--- src/rtl/trans_pkg.sv ---
// Shared definitions for the transfer address generator: opcode, instruction
// field layout, FSM state type and the port strobe helper.
package trans_pkg;

    localparam logic [2:0] OP_TRANS = 3'b000;

    localparam int OPC_LSB  = 24;
    localparam int OPC_W    = 3;
    localparam int ADDR_LSB = 12;
    localparam int ADDR_W   = 12;
    localparam int LEN_LSB  = 6;
    localparam int LEN_W    = 6;
    localparam int PORT_LSB = 4;
    localparam int PORT_W   = 2;

    typedef enum logic [1:0] {
        IDLE = 2'd0,
        RUN  = 2'd1,
        DONE = 2'd2
    } state_t;

    function automatic logic [3:0] port_onehot(input logic [PORT_W-1:0] port);
        logic [3:0] strobe;
        case (port)
            2'd0:    strobe = 4'b0001;
            2'd1:    strobe = 4'b0010;
            2'd2:    strobe = 4'b0100;
            2'd3:    strobe = 4'b1000;
            default: strobe = 4'b0000;
        endcase
        return strobe;
    endfunction

endpackage

--- src/rtl/trans_inst_decode.sv ---
// Combinational instruction field slicer with legal-opcode flag.
// The reserved low bits are deliberately not decoded.
module trans_inst_decode
    import trans_pkg::*;
#(
    parameter int INST_WIDTH = 27,
    parameter int ADDR_WIDTH = 12,
    parameter int LEN_WIDTH  = 6
) (
    input  logic [INST_WIDTH-1:0] inst,
    output logic [OPC_W-1:0]      opcode,
    output logic [ADDR_WIDTH-1:0] addr,
    output logic [LEN_WIDTH-1:0]  length,
    output logic [PORT_W-1:0]     port,
    output logic                  legal
);

    assign opcode = inst[OPC_LSB +: OPC_W];
    assign addr   = inst[ADDR_LSB +: ADDR_WIDTH];
    assign length = inst[LEN_LSB +: LEN_WIDTH];
    assign port   = inst[PORT_LSB +: PORT_W];
    assign legal  = (opcode == OP_TRANS);

endmodule

--- src/rtl/trans_addr_gen.sv ---
// Transfer address generator: accepts an instruction and emits one address
// beat per cycle on a one-hot port. Optional macro TRANS_QUEUE_EN adds a
// one-entry pending instruction register so transfers can run back to back.
module trans_addr_gen
    import trans_pkg::*;
#(
    parameter int INST_WIDTH = 27,
    parameter int ADDR_WIDTH = 12,
    parameter int LEN_WIDTH  = 6
) (
    input  logic                  clk,
    input  logic                  rstn,
    input  logic [INST_WIDTH-1:0] inst,
    input  logic                  inst_valid,
    output logic                  inst_ready,
    output logic [ADDR_WIDTH-1:0] mem_addr,
    output logic [3:0]            mem_en,
    output logic                  mem_last,
    output logic                  busy,
    output logic                  done,
    output logic                  err
);

    localparam logic [LEN_WIDTH-1:0] LEN_ONE  = {{(LEN_WIDTH-1){1'b0}}, 1'b1};
    localparam logic [LEN_WIDTH-1:0] LEN_ZERO = {LEN_WIDTH{1'b0}};

    state_t                  state_r;
    logic [ADDR_WIDTH-1:0]   base_r;
    logic [LEN_WIDTH-1:0]    len_r;
    logic [LEN_WIDTH-1:0]    beat_r;
    logic [ADDR_WIDTH-1:0]   mem_addr_r;
    logic [3:0]              mem_en_r;
    logic                    mem_last_r;
    logic                    done_r;
    logic                    err_r;

    logic [INST_WIDTH-1:0]   dec_in_s;
    logic                    disp_s;
    logic [OPC_W-1:0]        dec_opcode_s;
    logic [ADDR_WIDTH-1:0]   dec_addr_s;
    logic [LEN_WIDTH-1:0]    dec_len_s;
    logic [PORT_W-1:0]       dec_port_s;
    logic                    dec_legal_s;
    logic [LEN_WIDTH-1:0]    beat_next_s;

`ifdef TRANS_QUEUE_EN
    logic                    pend_valid_r;
    logic [INST_WIDTH-1:0]   pend_inst_r;
    logic                    accept_s;
    logic                    from_pend_s;

    // Select the dispatch source: a pending entry always wins at DONE.
    always_comb begin
        accept_s    = inst_valid && !pend_valid_r;
        from_pend_s = pend_valid_r && (state_r == DONE);
        dec_in_s    = inst;
        disp_s      = 1'b0;
        if (from_pend_s) begin
            dec_in_s = pend_inst_r;
            disp_s   = 1'b1;
        end else if (accept_s && (state_r != RUN)) begin
            disp_s   = 1'b1;
        end else begin
            disp_s   = 1'b0;
        end
    end

    // Pending register captures instructions accepted while a beat stream runs.
    always_ff @(posedge clk or negedge rstn) begin
        if (!rstn) begin
            pend_valid_r <= 1'b0;
            pend_inst_r  <= {INST_WIDTH{1'b0}};
        end else if (accept_s && (state_r == RUN)) begin
            pend_valid_r <= 1'b1;
            pend_inst_r  <= inst;
        end else if (from_pend_s) begin
            pend_valid_r <= 1'b0;
        end
    end

    assign inst_ready = !pend_valid_r;
`else
    // Without the queue only IDLE may take a new instruction.
    always_comb begin
        dec_in_s = inst;
        if (inst_valid && (state_r == IDLE)) begin
            disp_s = 1'b1;
        end else begin
            disp_s = 1'b0;
        end
    end

    assign inst_ready = (state_r == IDLE);
`endif

    trans_inst_decode #(
        .INST_WIDTH (INST_WIDTH),
        .ADDR_WIDTH (ADDR_WIDTH),
        .LEN_WIDTH  (LEN_WIDTH)
    ) u_decode (
        .inst   (dec_in_s),
        .opcode (dec_opcode_s),
        .addr   (dec_addr_s),
        .length (dec_len_s),
        .port   (dec_port_s),
        .legal  (dec_legal_s)
    );

    assign beat_next_s = beat_r + LEN_ONE;

    // Main FSM; every output is a register so beats appear the cycle after dispatch.
    always_ff @(posedge clk or negedge rstn) begin
        if (!rstn) begin
            state_r    <= IDLE;
            base_r     <= {ADDR_WIDTH{1'b0}};
            len_r      <= LEN_ZERO;
            beat_r     <= LEN_ZERO;
            mem_addr_r <= {ADDR_WIDTH{1'b0}};
            mem_en_r   <= 4'b0000;
            mem_last_r <= 1'b0;
            done_r     <= 1'b0;
            err_r      <= 1'b0;
        end else begin
            done_r <= 1'b0;
            err_r  <= 1'b0;
            case (state_r)
                RUN: begin
                    if (mem_last_r) begin
                        state_r    <= DONE;
                        mem_en_r   <= 4'b0000;
                        mem_last_r <= 1'b0;
                        done_r     <= 1'b1;
                    end else begin
                        beat_r     <= beat_next_s;
                        mem_addr_r <= base_r + ADDR_WIDTH'(beat_next_s);
                        mem_last_r <= (beat_next_s == (len_r - LEN_ONE));
                    end
                end
                IDLE, DONE: begin
                    if (disp_s && !dec_legal_s) begin
                        state_r <= IDLE;
                        err_r   <= 1'b1;
                    end else if (disp_s && (dec_len_s == LEN_ZERO)) begin
                        state_r <= DONE;
                        done_r  <= 1'b1;
                    end else if (disp_s) begin
                        state_r    <= RUN;
                        base_r     <= dec_addr_s;
                        len_r      <= dec_len_s;
                        beat_r     <= LEN_ZERO;
                        mem_addr_r <= dec_addr_s;
                        mem_en_r   <= port_onehot(dec_port_s);
                        mem_last_r <= (dec_len_s == LEN_ONE);
                    end else begin
                        state_r <= IDLE;
                    end
                end
                default: begin
                    state_r    <= IDLE;
                    mem_en_r   <= 4'b0000;
                    mem_last_r <= 1'b0;
                end
            endcase
        end
    end

    assign mem_addr = mem_addr_r;
    assign mem_en   = mem_en_r;
    assign mem_last = mem_last_r;
    assign busy     = (state_r != IDLE);
    assign done     = done_r;
    assign err      = err_r;

endmodule

--- config.mk ---
export PLATFORM = asap7
export DESIGN_NAME = trans_addr_gen
export DESIGN_NICKNAME = d
export VERILOG_FILES = /design/src/rtl/trans_pkg.sv /design/src/rtl/trans_inst_decode.sv /design/src/rtl/trans_addr_gen.sv
export SDC_FILE = /design/constraint.sdc
export NUM_CORES = 1
export LEC_CHECK = 0
export ABC_CLOCK_PERIOD_IN_PS = 460
export BUFFER_PORTS_ARGS = -buffer_cell BUFx2_ASAP7_75t_R
export CELL_PAD_IN_SITES_DETAIL_PLACEMENT = 0
export CELL_PAD_IN_SITES_GLOBAL_PLACEMENT = 2
export CORE_ASPECT_RATIO = 0.9
export CORE_MARGIN = 1
export CORE_UTILIZATION = 32
export CORNER = TC
export CTS_CLUSTER_SIZE = 12
export DETAILED_ROUTE_END_ITERATION = 10
export PLACE_DENSITY = 0.71
export SLEW_MARGIN = 30
export SYNTH_ARGS = -nofsm -noshare
export SYNTH_HDL_FRONTEND = slang
export SYNTH_HIERARCHICAL = 1
export SYNTH_MINIMUM_KEEP_SIZE = 0
export SYNTH_SLANG_ARGS = --single-unit
--- constraint.sdc ---
# times in ps, capacitances in fF
create_clock -name clk -period 460 [get_ports clk]
set_input_delay 46 -clock clk [delete_from_list [all_inputs] [get_ports clk]]
set_output_delay 46 -clock clk [all_outputs]
set_load 0.5 [all_outputs]
* Word-level counts from Yosys, hierarchy flattened
Index checks and enable logic that the tools add are counted.
** Storage, ports and cells
- Bits of input ports :: 30
- Logic and storage cells :: 74
- Flip-flop bits (word level) :: 45
** Operators by class
- $add $sub $neg :: 3
- Bitwise operators :: 2
- Equality and inequality tests :: 12
- Mux-type cells :: 33
- Reduce and logical (&&, ||, !) cells :: 15
** Operator list (count)
- $mux 12 :: 4
- $mux 6 :: 4
- $pmux 12 s2 :: 1
- $mux 4 :: 4
- $pmux 4 s4 :: 1
- $add 12x6->12 :: 1
- $pmux 6 s2 :: 1
- $mux 1 :: 11
- $ne 2x2->1 const B :: 5
- $pmux 4 s2 :: 1
- $reduce_and 4->1 :: 2
- $add 6x1->6 const B :: 1
- $eq 2x2->1 const B :: 3
- $eq 6x1->1 const B :: 1
- $eq 6x6->1 :: 1
- $logic_not 6->1 :: 1
- $mux 2 :: 3
- $sub 6x1->6 const B :: 1
- $reduce_and 5->1 :: 1
- $eq 2x1->1 const B :: 2
- $logic_not 2->1 :: 2
- $pmux 1 s2 :: 2
- $pmux 2 s2 :: 1
- $reduce_bool 2->1 :: 2
- 6 further kinds :: 9

* Logic depth before layout (Yosys ltp)
Gate-level depths: netlist (run 1).
- Depth in word-level cells :: 7
- Mapped depth :: 9
- Gate-level depth less buffers :: 9

* Modules after synthesis
Netlist (run 1), hierarchy kept.
** By module, submodules not included
- trans_addr_gen :: times used 1, sequential area each 17.059 um^2, area each 38.914 um^2, cells each 263
- trans_inst_decode :: times used 1, sequential area each 0.000 um^2, area each 1.968 um^2, cells each 24

* Worst setup path after synthesis (run 1)
Ideal clock, no wire load.
- Path kind :: register -> register
- Start :: reg beat_r[0]
- End :: reg mem_addr_r[6], in the netlist mem_addr[6]
- Cell stages (with the launch flop) :: 9
- Path buffers :: 1
- Required time :: 451.5 ps
- Clock period less this slack :: 329.2 ps
- Setup slack :: 130.8 ps
- Arrival :: 320.6 ps
- Library setup time :: 8.5 ps
- Cells stage by stage :: DFFASRHQNx1 BUFx3 XOR2x2 FAx1 OR3x1 AO32x1 OAI21x1 XNOR2x2 AO21x1
** On the way
- Word-level cells in the longest chain between the ends :: 4
** Ends and longest elaborated chain
- from (decl) :: RTL line trans_addr_gen.sv:30 : logic [LEN_WIDTH-1:0] beat_r;
- from (signal assigned) :: RTL line trans_addr_gen.sv:134 : beat_r <= beat_next_s;
- $add 6x1->6 :: RTL line trans_addr_gen.sv:109 : assign beat_next_s = beat_r + LEN_ONE;
- $add 12x6->12 :: RTL line trans_addr_gen.sv:135 : mem_addr_r <= base_r + ADDR_WIDTH'(beat_next_s);
- $mux 12 :: RTL line trans_addr_gen.sv:128 : if (mem_last_r) begin
- $pmux 12 s2 :: RTL line trans_addr_gen.sv:126 : case (state_r)
- to (signal assigned) :: RTL line trans_addr_gen.sv:118 : mem_addr_r <= {ADDR_WIDTH{1'b0}};
- to (signal assigned) :: RTL line trans_addr_gen.sv:135
- to (signal assigned) :: RTL line trans_addr_gen.sv:151 : mem_addr_r <= dec_addr_s;
- to (decl) :: RTL line trans_addr_gen.sv:31 : logic [ADDR_WIDTH-1:0] mem_addr_r;
Every way passes these cells. The select of a mux whose other input is x is not followed.
A chain may end at the register's enable or synchronous reset.

* Worst setup path in the final report (run 1)
Same ends and word-level chain as after synthesis.

==> out/results.ini, run 1 <==
[cts]
clkLatencyLatePin_ps=59
numCtsBuffers=5
cts_sinks=45
root_buffer=BUFx4
path_clk_slew_ps=28
ctsHtreeMaxLevel=2
cts_tree=done
clk_path_buf_depth=2

[setup_path]
crit_start=beat_r[0]
cp-start-kind=flip-flop
worstSetupPathType=reg -> reg
reg2reg_from=beat_r[0]
crit_end=mem_addr[6]
cp_data_arrival_time_ps=426
required_ps=503
r2r_end=mem_addr[6]
worstPathMaxFanout=13
r2r.worst_path.cells=7
r2r_slack_ps=77
cp-end-kind=flip-flop

[final_layout]
nets=390
mostFrequentLayoutCell=BUFx2
antenna-diode-count=0
final_cell_mix=BUFx2 (52), DFFASRHQNx1 (45), TIEHIx1 (45), INVx1 (34), NOR2x1 (21)
drive_gt1_share_pct=34.4
area_delta_synth_final_pct=17.1
nFillCells=633
utilization_pct=38.2

[sta]
tns_ps=0
timing.final.ws_setup_ps=77.3
slew_violations=0
hold_violations=0
max_freq_ghz=2.61
rsz0062_at_grt=no
setup_viol=0
relSlewSlack_pct=58.7
worst_slew_pin_slew_ps=132
finalCriticalPeriod_ps=383
finClkSkew_ps=3.78
period_share_pct=83.2

[power_and_ir_drop]
switching_share_pct=36.9
p_int_uw=357
combPwrFrac_pct=49.9
p_leak_nw=31.0
power_density_nw_per_um2=11900
clkPwrFrac_pct=11.5
p_total_uw=565
power_switching_uw=209
pwr-share-seq_pct=38.6
ir_worst_vdd_v=0.00249

[place]
port_buffers=46
dp_slack_ps=77.0
dp.final_hpwl_um=563
place.gp.congestion=0.533

[yosys]
yosysWarnings=33
syn_area_um2=40.7
synth_area_per_cell_um2=0.143
synth_cells=284

[job]
cap_viol_max_count=0

[grt]
grt_pass1_wl_mm=1.27
gr-total-overflow=0
grtUsageTotal_pct=5.68
grt_pass1_vias=2593
grt_max_degree=46

[routing]
m4_length_um=59
drt-m2-wl_um=352
drt_wl_total_um=786
drtPass1Iterations=3
ant_nets=0
drc=0
via_per_inst=6.13
drt_iter0_drc=61
wl_per_cell_um=1.79
wl_m3_um=346
vias=2687

[floorplan]
start_util_pct=32.7
core_area_um2=125
rows=39
die_w_um=13.9
io_pins=51
die_area_um2=176
die_h_um=12.7

[min_path]
hp-class=in -> reg

[run_status]
status=finished, final reports clean

-- per-layer routing --
metal	vias up	part of all wire, %	global-route usage, %
M4	26	7.5	2.45
M7	-	0	0
M6	0	0	0
M1	1042	-	-
M2	1521	45	13.1
M5	0	3.6	2.30
M3	98	44	10.3
-- metrics by stage --
stage	instance area, µm²	hold WS (ps)	cells
2_1_floorplan	42.6	24.8	328
3_3_place_gp	46.0	58.0	423
3_5_place_dp	46.0	58.4	423
4_1_cts	46.8	1.29	432
5_1_grt	47.6	0.0238	438
6_report	47.6	3.23	438
-- repair_timing --
| item | CTS | global route |
|---|---|---|
| setup buffers | 0 | 0 |
| endpoints found under the hold margin | 1 | 8 |
| hold buffers | 1 | 4 |
| gates resized for setup | 0 | 0 |
-- power groups by stage --
stage	logic [mW]	registers (mW)	clock network, mW
finish	0.282	0.218	0.0649
global route	0.297	0.223	0.0712
CTS	0.283	0.219	0.0671
detailed placement	0.282	0.222	0
global placement	0.281	0.222	0
floorplan	0.257	0.205	0
-- registers in the layout, indices dropped and copies added, names as in the netlist --
register,cells
beat_r,6
len_r,6
mem_addr,12
mem_en,4
err,1
mem_last,1
done,1
state_r,2
base_r,12
-- how the worst min path moves through the flow --
stage	start	end	slack (ps)	cells after the start
after floorplan	rstn	base_r[0]	25	0
after detailed placement	mem_addr[2]	mem_addr[2]	58	1
after global routing	inst[18]	base_r[6]	0.02	2
after global placement	mem_addr[1]	mem_addr[1]	58	1
after CTS	inst[11]	len_r[5]	1	2
final	inst[11]	len_r[5]	3	2
-- area by class of cell --
| type | count | area (µm²) | share of cell area, % |
|---|---|---|---|
| repair buffers | 55 | 4.42 | 9.28 |
| clock buffers | 6 | 0.583 | 1.23 |
| well taps | 78 | 2.27 | 4.78 |
| flip-flops and latches | 45 | 17.1 | 35.8 |
| clock inverters | 2 | 0.175 | 0.368 |
| multi-input cells | 172 | 19.6 | 41.1 |
| tie cells | 45 | 1.97 | 4.13 |
| inverters | 35 | 1.55 | 3.25 |
-- worst max-delay path: stages (launching register included) --
cell         delay [ps]
DFFASRHQNx1         112
NOR3x1               60
OA21x2               36
OR3x1                29
AO32x1               39
OAI21x1              33
XNOR2x2              34
AO21x1               19
No activity file was read; power rests on OpenSTA's default activity.
==> run 2, diff against run 1 <==
--- a/config.mk
+++ b/config.mk
@@ -5,7 +5,7 @@
 export SDC_FILE = /design/constraint.sdc
 export NUM_CORES = 1
 export LEC_CHECK = 0
-export ABC_CLOCK_PERIOD_IN_PS = 460
+export ABC_CLOCK_PERIOD_IN_PS = 330
 export BUFFER_PORTS_ARGS = -buffer_cell BUFx2_ASAP7_75t_R
 export CELL_PAD_IN_SITES_DETAIL_PLACEMENT = 0
 export CELL_PAD_IN_SITES_GLOBAL_PLACEMENT = 2
@@ -15,7 +15,7 @@
 export CORNER = TC
 export CTS_CLUSTER_SIZE = 12
 export DETAILED_ROUTE_END_ITERATION = 10
-export PLACE_DENSITY = 0.71
+export PLACE_DENSITY = 0.73
 export SLEW_MARGIN = 30
 export SYNTH_ARGS = -nofsm -noshare
 export SYNTH_HDL_FRONTEND = slang
==> constraint.sdc (replaced) <==
# times in ps, capacitances in fF
create_clock -name clk -period 330 [get_ports clk]
set_input_delay 33 -clock clk [delete_from_list [all_inputs] [get_ports clk]]
set_output_delay 33 -clock clk [all_outputs]
set_load 0.5 [all_outputs]
==> out/results.ini, run 2 (synthesis results as in run 1) <==
[run_status]
status=complete, but fails checks
violations=setup timing

[power_and_ir_drop]
p_leak_nw=37.3  ; +21%
power_density_nw_per_um2=16800  ; +42%
ir_worst_vdd_v=0.00325  ; +31%
p_total_uw=870  ; +54%

[final_layout]
drive_gt1_share_pct=41.9  ; +7.4 points
nets=436  ; +12%
antenna-diode-count=0  ; unchanged
stdcell_area_um2=51.7  ; +8.5%
mostFrequentLayoutCell=BUFx2
nFillCells=689  ; +8.8%
instances_no_fill=484  ; +11%
final_cell_mix=BUFx2 (68), DFFASRHQNx1 (45), TIEHIx1 (45), INVx1 (34), BUFx3 (28)
area_delta_synth_final_pct=27.1
utilization_pct=41.5  ; +3.3 points

[place]
place.gp.congestion=0.525  ; -1.5%
placed_area_um2=48.3  ; +5.1%
port_buffers=46  ; unchanged
dpl.cell_count=448  ; +5.9%
dp.final_hpwl_um=601  ; +6.8%

[setup_path]
required_ps=386  ; -117 ps
crit_start=beat_r[2]
worstSetupPathType=reg -> reg
cp-start-kind=flip-flop
r2r_end=mem_addr[6]
r2r.worst_path.cells=8  ; +1
cp_data_arrival_time_ps=386  ; -39 ps
crit_end=mem_addr[6]
reg2reg_from=beat_r[2]
cp-end-kind=flip-flop
critPathMaxStageDelay_ps=79  ; -33 ps
cp_cell_sequence=BUFx3 -> OA21x2 -> OA21x2 -> OR3x1 -> AO32x1 -> OAI21x1 -> XNOR2x2 -> AO21x1
path_common_cell=OA21x2
cp_slowest_cell=DFFASRHQNx1
r2r_slack_ps=-0.9  ; -78 ps
worstPathMaxFanout=5  ; -8

[cts]
path_clk_slew_ps=29  ; about the same
root_buffer=BUFx4
clkLatencyLatePin_ps=60  ; about the same
cts_sinks=45  ; unchanged
cts_tree=done
clk_path_buf_depth=2  ; unchanged
ctsHtreeMaxLevel=2  ; unchanged
numCtsBuffers=5  ; unchanged

[sta]
relSlewSlack_pct=80.7  ; +22 points
slew_violations=0  ; unchanged
timing.final.ws_setup_ps=-0.860  ; -78.1 ps
max_freq_ghz=3.02  ; +16%
worst_slew_pin_slew_ps=61.6  ; -70.6 ps
setup_viol=1  ; +1
finalCriticalPeriod_ps=331  ; -51.9 ps
period_share_pct=100  ; +17 points
tns_ps=-0.860  ; -0.860 ps
hold_violations=0  ; unchanged
rsz0062_at_grt=yes
finClkSkew_ps=4.39  ; +0.612 ps

[routing]
drt_iter0_drc=44  ; -28%
drt_wl_total_um=811  ; +3.2%
wl_per_cell_um=1.68  ; -6.6%
dr.max_layer_used=M5
m4_length_um=60  ; +1.7%
drt-m2-wl_um=353  ; +0.28%
via_per_inst=6.03  ; -1.8%
ant_nets=0  ; unchanged
wl_m3_um=371  ; +7.2%
vias=2917  ; +8.6%
drc=0  ; unchanged
drtPass1Iterations=3  ; unchanged

[min_path]
hp-class=in -> reg
hp-start=inst[8]

[grt]
grtUsageTotal_pct=5.86  ; +0.18 points
grt_max_degree=46  ; unchanged
gr-total-overflow=0  ; unchanged
grt_pass1_vias=2801  ; +8.0%
grt_pass1_wl_mm=1.31  ; +3.3%

[floorplan]
rows=39  ; unchanged
die_w_um=13.9  ; unchanged
die_area_um2=176  ; unchanged
io_pins=51  ; unchanged
start_util_pct=32.7  ; unchanged
core_area_um2=125  ; unchanged
die_h_um=12.7  ; unchanged

[job]
cap_viol_max_count=0  ; unchanged

## run 2: cell count changes in the layout (fill, tap and decap cells not counted)
cell,delta
INVx3,-1
BUFx10,+1
BUFx12f,-1
BUFx6f,+4
BUFx8,+1
BUFx2,+16
BUFx3,+26
## run 2: timing repair
| item | CTS | global route |
|---|---|---|
| gates resized for setup | 0 | 0 |
| hold endpoints to repair | 22 | 14 |
| gates cloned | 0 | 0 |
| setup buffers | 2 | 2 |
| hold buffers | 18 | 4 |
| setup endpoints to repair | 3 | 6 |
| pin swaps | 3 | 7 |
## run 2: worst min-delay path by stage
stage                            to  slack [ps]  cells past startpoint
final                      len_r[2]           6                      3
after global routing       len_r[4]           5                      3
after CTS                       err         0.8                      3
after detailed placement        err          54                      2
after global placement          err          53                      2
after floorplan           base_r[0]          12                      0
## run 2: stage by stage
| stage | hold WS [ps] | worst slack, ps |
|---|---|---|
| floorplan | 11.8 | 0.848 |
| global placement | 53.1 | 0.790 |
| CTS | 0.792 | -0.350 |
| detailed placement | 53.5 | -0.526 |
| finish | 5.76 | -0.860 |
| global route | 4.56 | -9.60 |
## run 2: layer usage
layer | vias up | global-route usage, %
M1 | 1134 | -
M3 | 120 | 11.0
M5 | 0 | 2.25
M6 | 0 | 0
M4 | 25 | 2.29
M2 | 1638 | 13.4
M7 | - | 0
## run 2: area by class of cell
| cell class | instances | area (µm²) | area share (%) |
|---|---|---|---|
| multi-input combinational | 172 | 19.6 | 37.9 |
| sequential | 45 | 17.1 | 33.0 |
| timing repair buffer | 101 | 8.25 | 16.0 |
| tap | 78 | 2.27 | 4.40 |
| tie | 45 | 1.97 | 3.81 |
| inverter | 35 | 1.55 | 2.99 |
| clock buffer | 7 | 0.889 | 1.72 |
| clock inverter | 1 | 0.102 | 0.198 |
## run 2: power breakdown
part	leakage (nW)	internal, mW	total [mW]	switching [mW]
Clock	1.27	0.0522	0.109	0.0565
Sequential	7.67	0.231	0.283	0.0520
Combinational	28.4	0.283	0.478	0.195
## run 2: critical path: cells and delay by family, from the launching register on
family	cells	cell delay, ps
flip-flops	1	79
XOR/XNOR	1	44
AO/OA/AOI/OAI	5	140
buffers and inverters	1	32
AND/OR/NAND/NOR	1	29
==> run 3, diff against run 2 <==
--- a/config.mk
+++ b/config.mk
@@ -5,6 +5,7 @@
 export SDC_FILE = /design/constraint.sdc
 export NUM_CORES = 1
 export LEC_CHECK = 0
+export ABC_AREA = 1
 export ABC_CLOCK_PERIOD_IN_PS = 330
 export BUFFER_PORTS_ARGS = -buffer_cell BUFx2_ASAP7_75t_R
 export CELL_PAD_IN_SITES_DETAIL_PLACEMENT = 0
@@ -15,7 +16,7 @@
 export CORNER = TC
 export CTS_CLUSTER_SIZE = 12
 export DETAILED_ROUTE_END_ITERATION = 10
-export PLACE_DENSITY = 0.73
+export PLACE_DENSITY = 0.74
 export SLEW_MARGIN = 30
 export SYNTH_ARGS = -nofsm -noshare
 export SYNTH_HDL_FRONTEND = slang
==> out/results.ini, run 3 <==
[final_layout]
mostFrequentLayoutCell=INVx1
stdcell_area_um2=55.4  ; +7.2%
final_cell_mix=INVx1 (69), BUFx2 (54), DFFASRHQNx1 (45), TIEHIx1 (45), AO21x1 (34)
area_delta_synth_final_pct=21.3
drive_gt1_share_pct=30.9  ; -11 points
antenna-diode-count=0  ; unchanged
nets=488  ; +12%

[setup_path]
worstPathBufferInverterCount=2  ; +1
cp_slowest_cell=DFFASRHQNx1
crit_end=mem_addr[7]
critPathMaxStageDelay_ps=68  ; -11 ps
r2r_slack_ps=5  ; +6 ps
cp-start-kind=flip-flop
r2r.worst_path.cells=11  ; +3
r2r_end=mem_addr[7]
worstSetupPathType=reg -> reg
reg2reg_from=beat_r[0]
critPathTopFamily=flip-flops
cp_cell_sequence=BUFx3 -> NOR2x2 -> NAND2x1 -> XOR2x1 -> XOR2x1 -> BUFx3 -> AOI21x1 -> OAI21x1 -> NAND2x1 -> AOI21x1 -> OAI21x1
cp_data_arrival_time_ps=366  ; -21 ps
cp-end-kind=flip-flop
required_ps=371  ; -15 ps
worstPathMaxFanout=5  ; unchanged
worst-path-stages=11  ; +3
crit_start=beat_r[0]

[sta]
timing.final.ws_setup_ps=5.11  ; +5.97 ps
period_share_pct=98.5  ; -1.8 points
worst_slew_pin_slew_ps=70.8  ; +9.18 ps
setup_viol=0  ; -1
max_freq_ghz=3.08  ; +1.8%
finClkSkew_ps=3.62  ; -0.779 ps
hold_violations=0  ; unchanged
slew_violations=0  ; unchanged
rsz0062_at_grt=yes
relSlewSlack_pct=77.9  ; -2.9 points
finalCriticalPeriod_ps=325  ; -5.97 ps

[cts]
cts_sinks=45  ; unchanged
clk_path_buf_depth=2  ; unchanged
root_buffer=BUFx4
path_clk_slew_ps=25  ; -4 ps
clkLatencyLatePin_ps=58  ; -2 ps
numCtsBuffers=5  ; unchanged
ctsResizeCount=0  ; unchanged
cts_tree=done
ctsHtreeMaxLevel=2  ; unchanged

[floorplan]
die_h_um=13.3  ; +5.0%
io_pins=51  ; unchanged
rows=41  ; +5.1%
die_area_um2=195  ; +10%
start_util_pct=32.9  ; +0.28 points
die_w_um=14.6  ; +5.1%
core_area_um2=139  ; +11%

[routing]
via_per_inst=5.74  ; -4.8%
drc=0  ; unchanged
ant_nets=0  ; unchanged
drtPass1Iterations=2  ; -1
vias=3093  ; +6.0%
drt_iter0_drc=30  ; -32%
wl_per_cell_um=1.63  ; -2.8%
drt_wl_total_um=878  ; +8.3%

[place]
dp_slack_ps=-10.1  ; -9.55 ps
place.gp.congestion=0.523  ; -0.27%
port_buffers=46  ; unchanged
placed_area_um2=53.0  ; +9.7%
dp.final_hpwl_um=662  ; +10%

[yosys]
yosysWarnings=33  ; unchanged
synth_area_per_cell_um2=0.131  ; -8.8%
syn_area_um2=45.7  ; +12%
synth_cells=350  ; +23%

[power_and_ir_drop]
p_int_uw=482  ; -15%
power_switching_uw=300  ; -1.2%
ir_worst_vdd_v=0.00351  ; +8.0%
p_total_uw=782  ; -10%
clkPwrFrac_pct=11.7  ; -0.8 points
p_leak_nw=40.2  ; +7.6%
power_density_nw_per_um2=14100  ; -16%
combPwrFrac_pct=54.5  ; -0.5 points
switching_share_pct=38.4  ; +3.4 points
pwr-share-seq_pct=33.8  ; +1.3 points

[grt]
grt_pass1_wl_mm=1.43  ; +8.6%
grtUsageTotal_pct=5.73  ; -0.13 points
grt_max_degree=46  ; unchanged
grt_pass1_vias=2920  ; +4.2%
gr-total-overflow=0  ; unchanged

[run_status]
status=finished, final reports clean

[job]
cap_viol_max_count=0  ; unchanged

[min_path]
hp-class=in -> reg

run 3: area by class of cell:
type                    instances  area [µm²]
flip-flops and latches         45        17.1
tie cells                      45        1.97
inverters                      72        3.24
repair buffers                 87        7.22
well taps                      82        2.39
fillers                       739        83.3
multi-input cells             201        22.8
clock buffers                   7       0.758
run 3: worst min-delay path by stage:
stage               start        end  cells past startpoint
6_report       inst_valid        err                      3
5_1_grt        inst_valid        err                      3
4_1_cts        inst_valid        err                      3
3_5_place_dp   inst_valid        err                      2
3_3_place_gp   inst_valid        err                      2
2_1_floorplan        rstn  base_r[0]                      0
run 3: power by group through the flow:
stage	Clock, mW	Combinational, mW	Sequential, mW
6_report	0.0915	0.426	0.265
5_1_grt	0.0982	0.450	0.269
4_1_cts	0.0943	0.419	0.266
3_5_place_dp	0	0.412	0.272
3_3_place_gp	0	0.410	0.271
2_1_floorplan	0	0.321	0.266
run 3: timing repair:
action                                  4_1_cts  5_1_grt
hold buffers                                  4        3
setup buffers                                 1        7
endpoints found under the setup margin        3        7
endpoints found under the hold margin         5       13
pin swaps                                     0       10
run 3: metal layers:
layer	vias up	global-route usage (%)	routed length [µm]
M3	96	10.9	413
M5	0	1.99	33
M6	0	0	0
M2	1724	13.7	385
M1	1241	-	-
M4	32	1.52	45
M7	-	0	0
run 3: worst reg2reg max path: cells and delay by family (launching register included):
kind                   cells  stage delay [ps]
AND/OR/NAND/NOR            3               59
AO/OA/AOI/OAI              4               66
buffers and inverters      2               53
XOR/XNOR                   2               63
flip-flops                 1               68
run 3: stage by stage:
| stage | setup TNS [ps] | std cells | hold WS, ps | util [%] |
|---|---|---|---|---|
| 2_1_floorplan | 0 | 394 | 11.8 | - |
| 3_3_place_gp | -6.48 | 515 | 54.2 | 38.2 |
| 3_5_place_dp | -20.9 | 515 | 54.4 | 38.2 |
| 4_1_cts | 0 | 527 | 4.66 | 39.0 |
| 5_1_grt | -39.7 | 539 | 4.22 | 39.9 |
| 6_report | 0 | 539 | 5.82 | 39.9 |
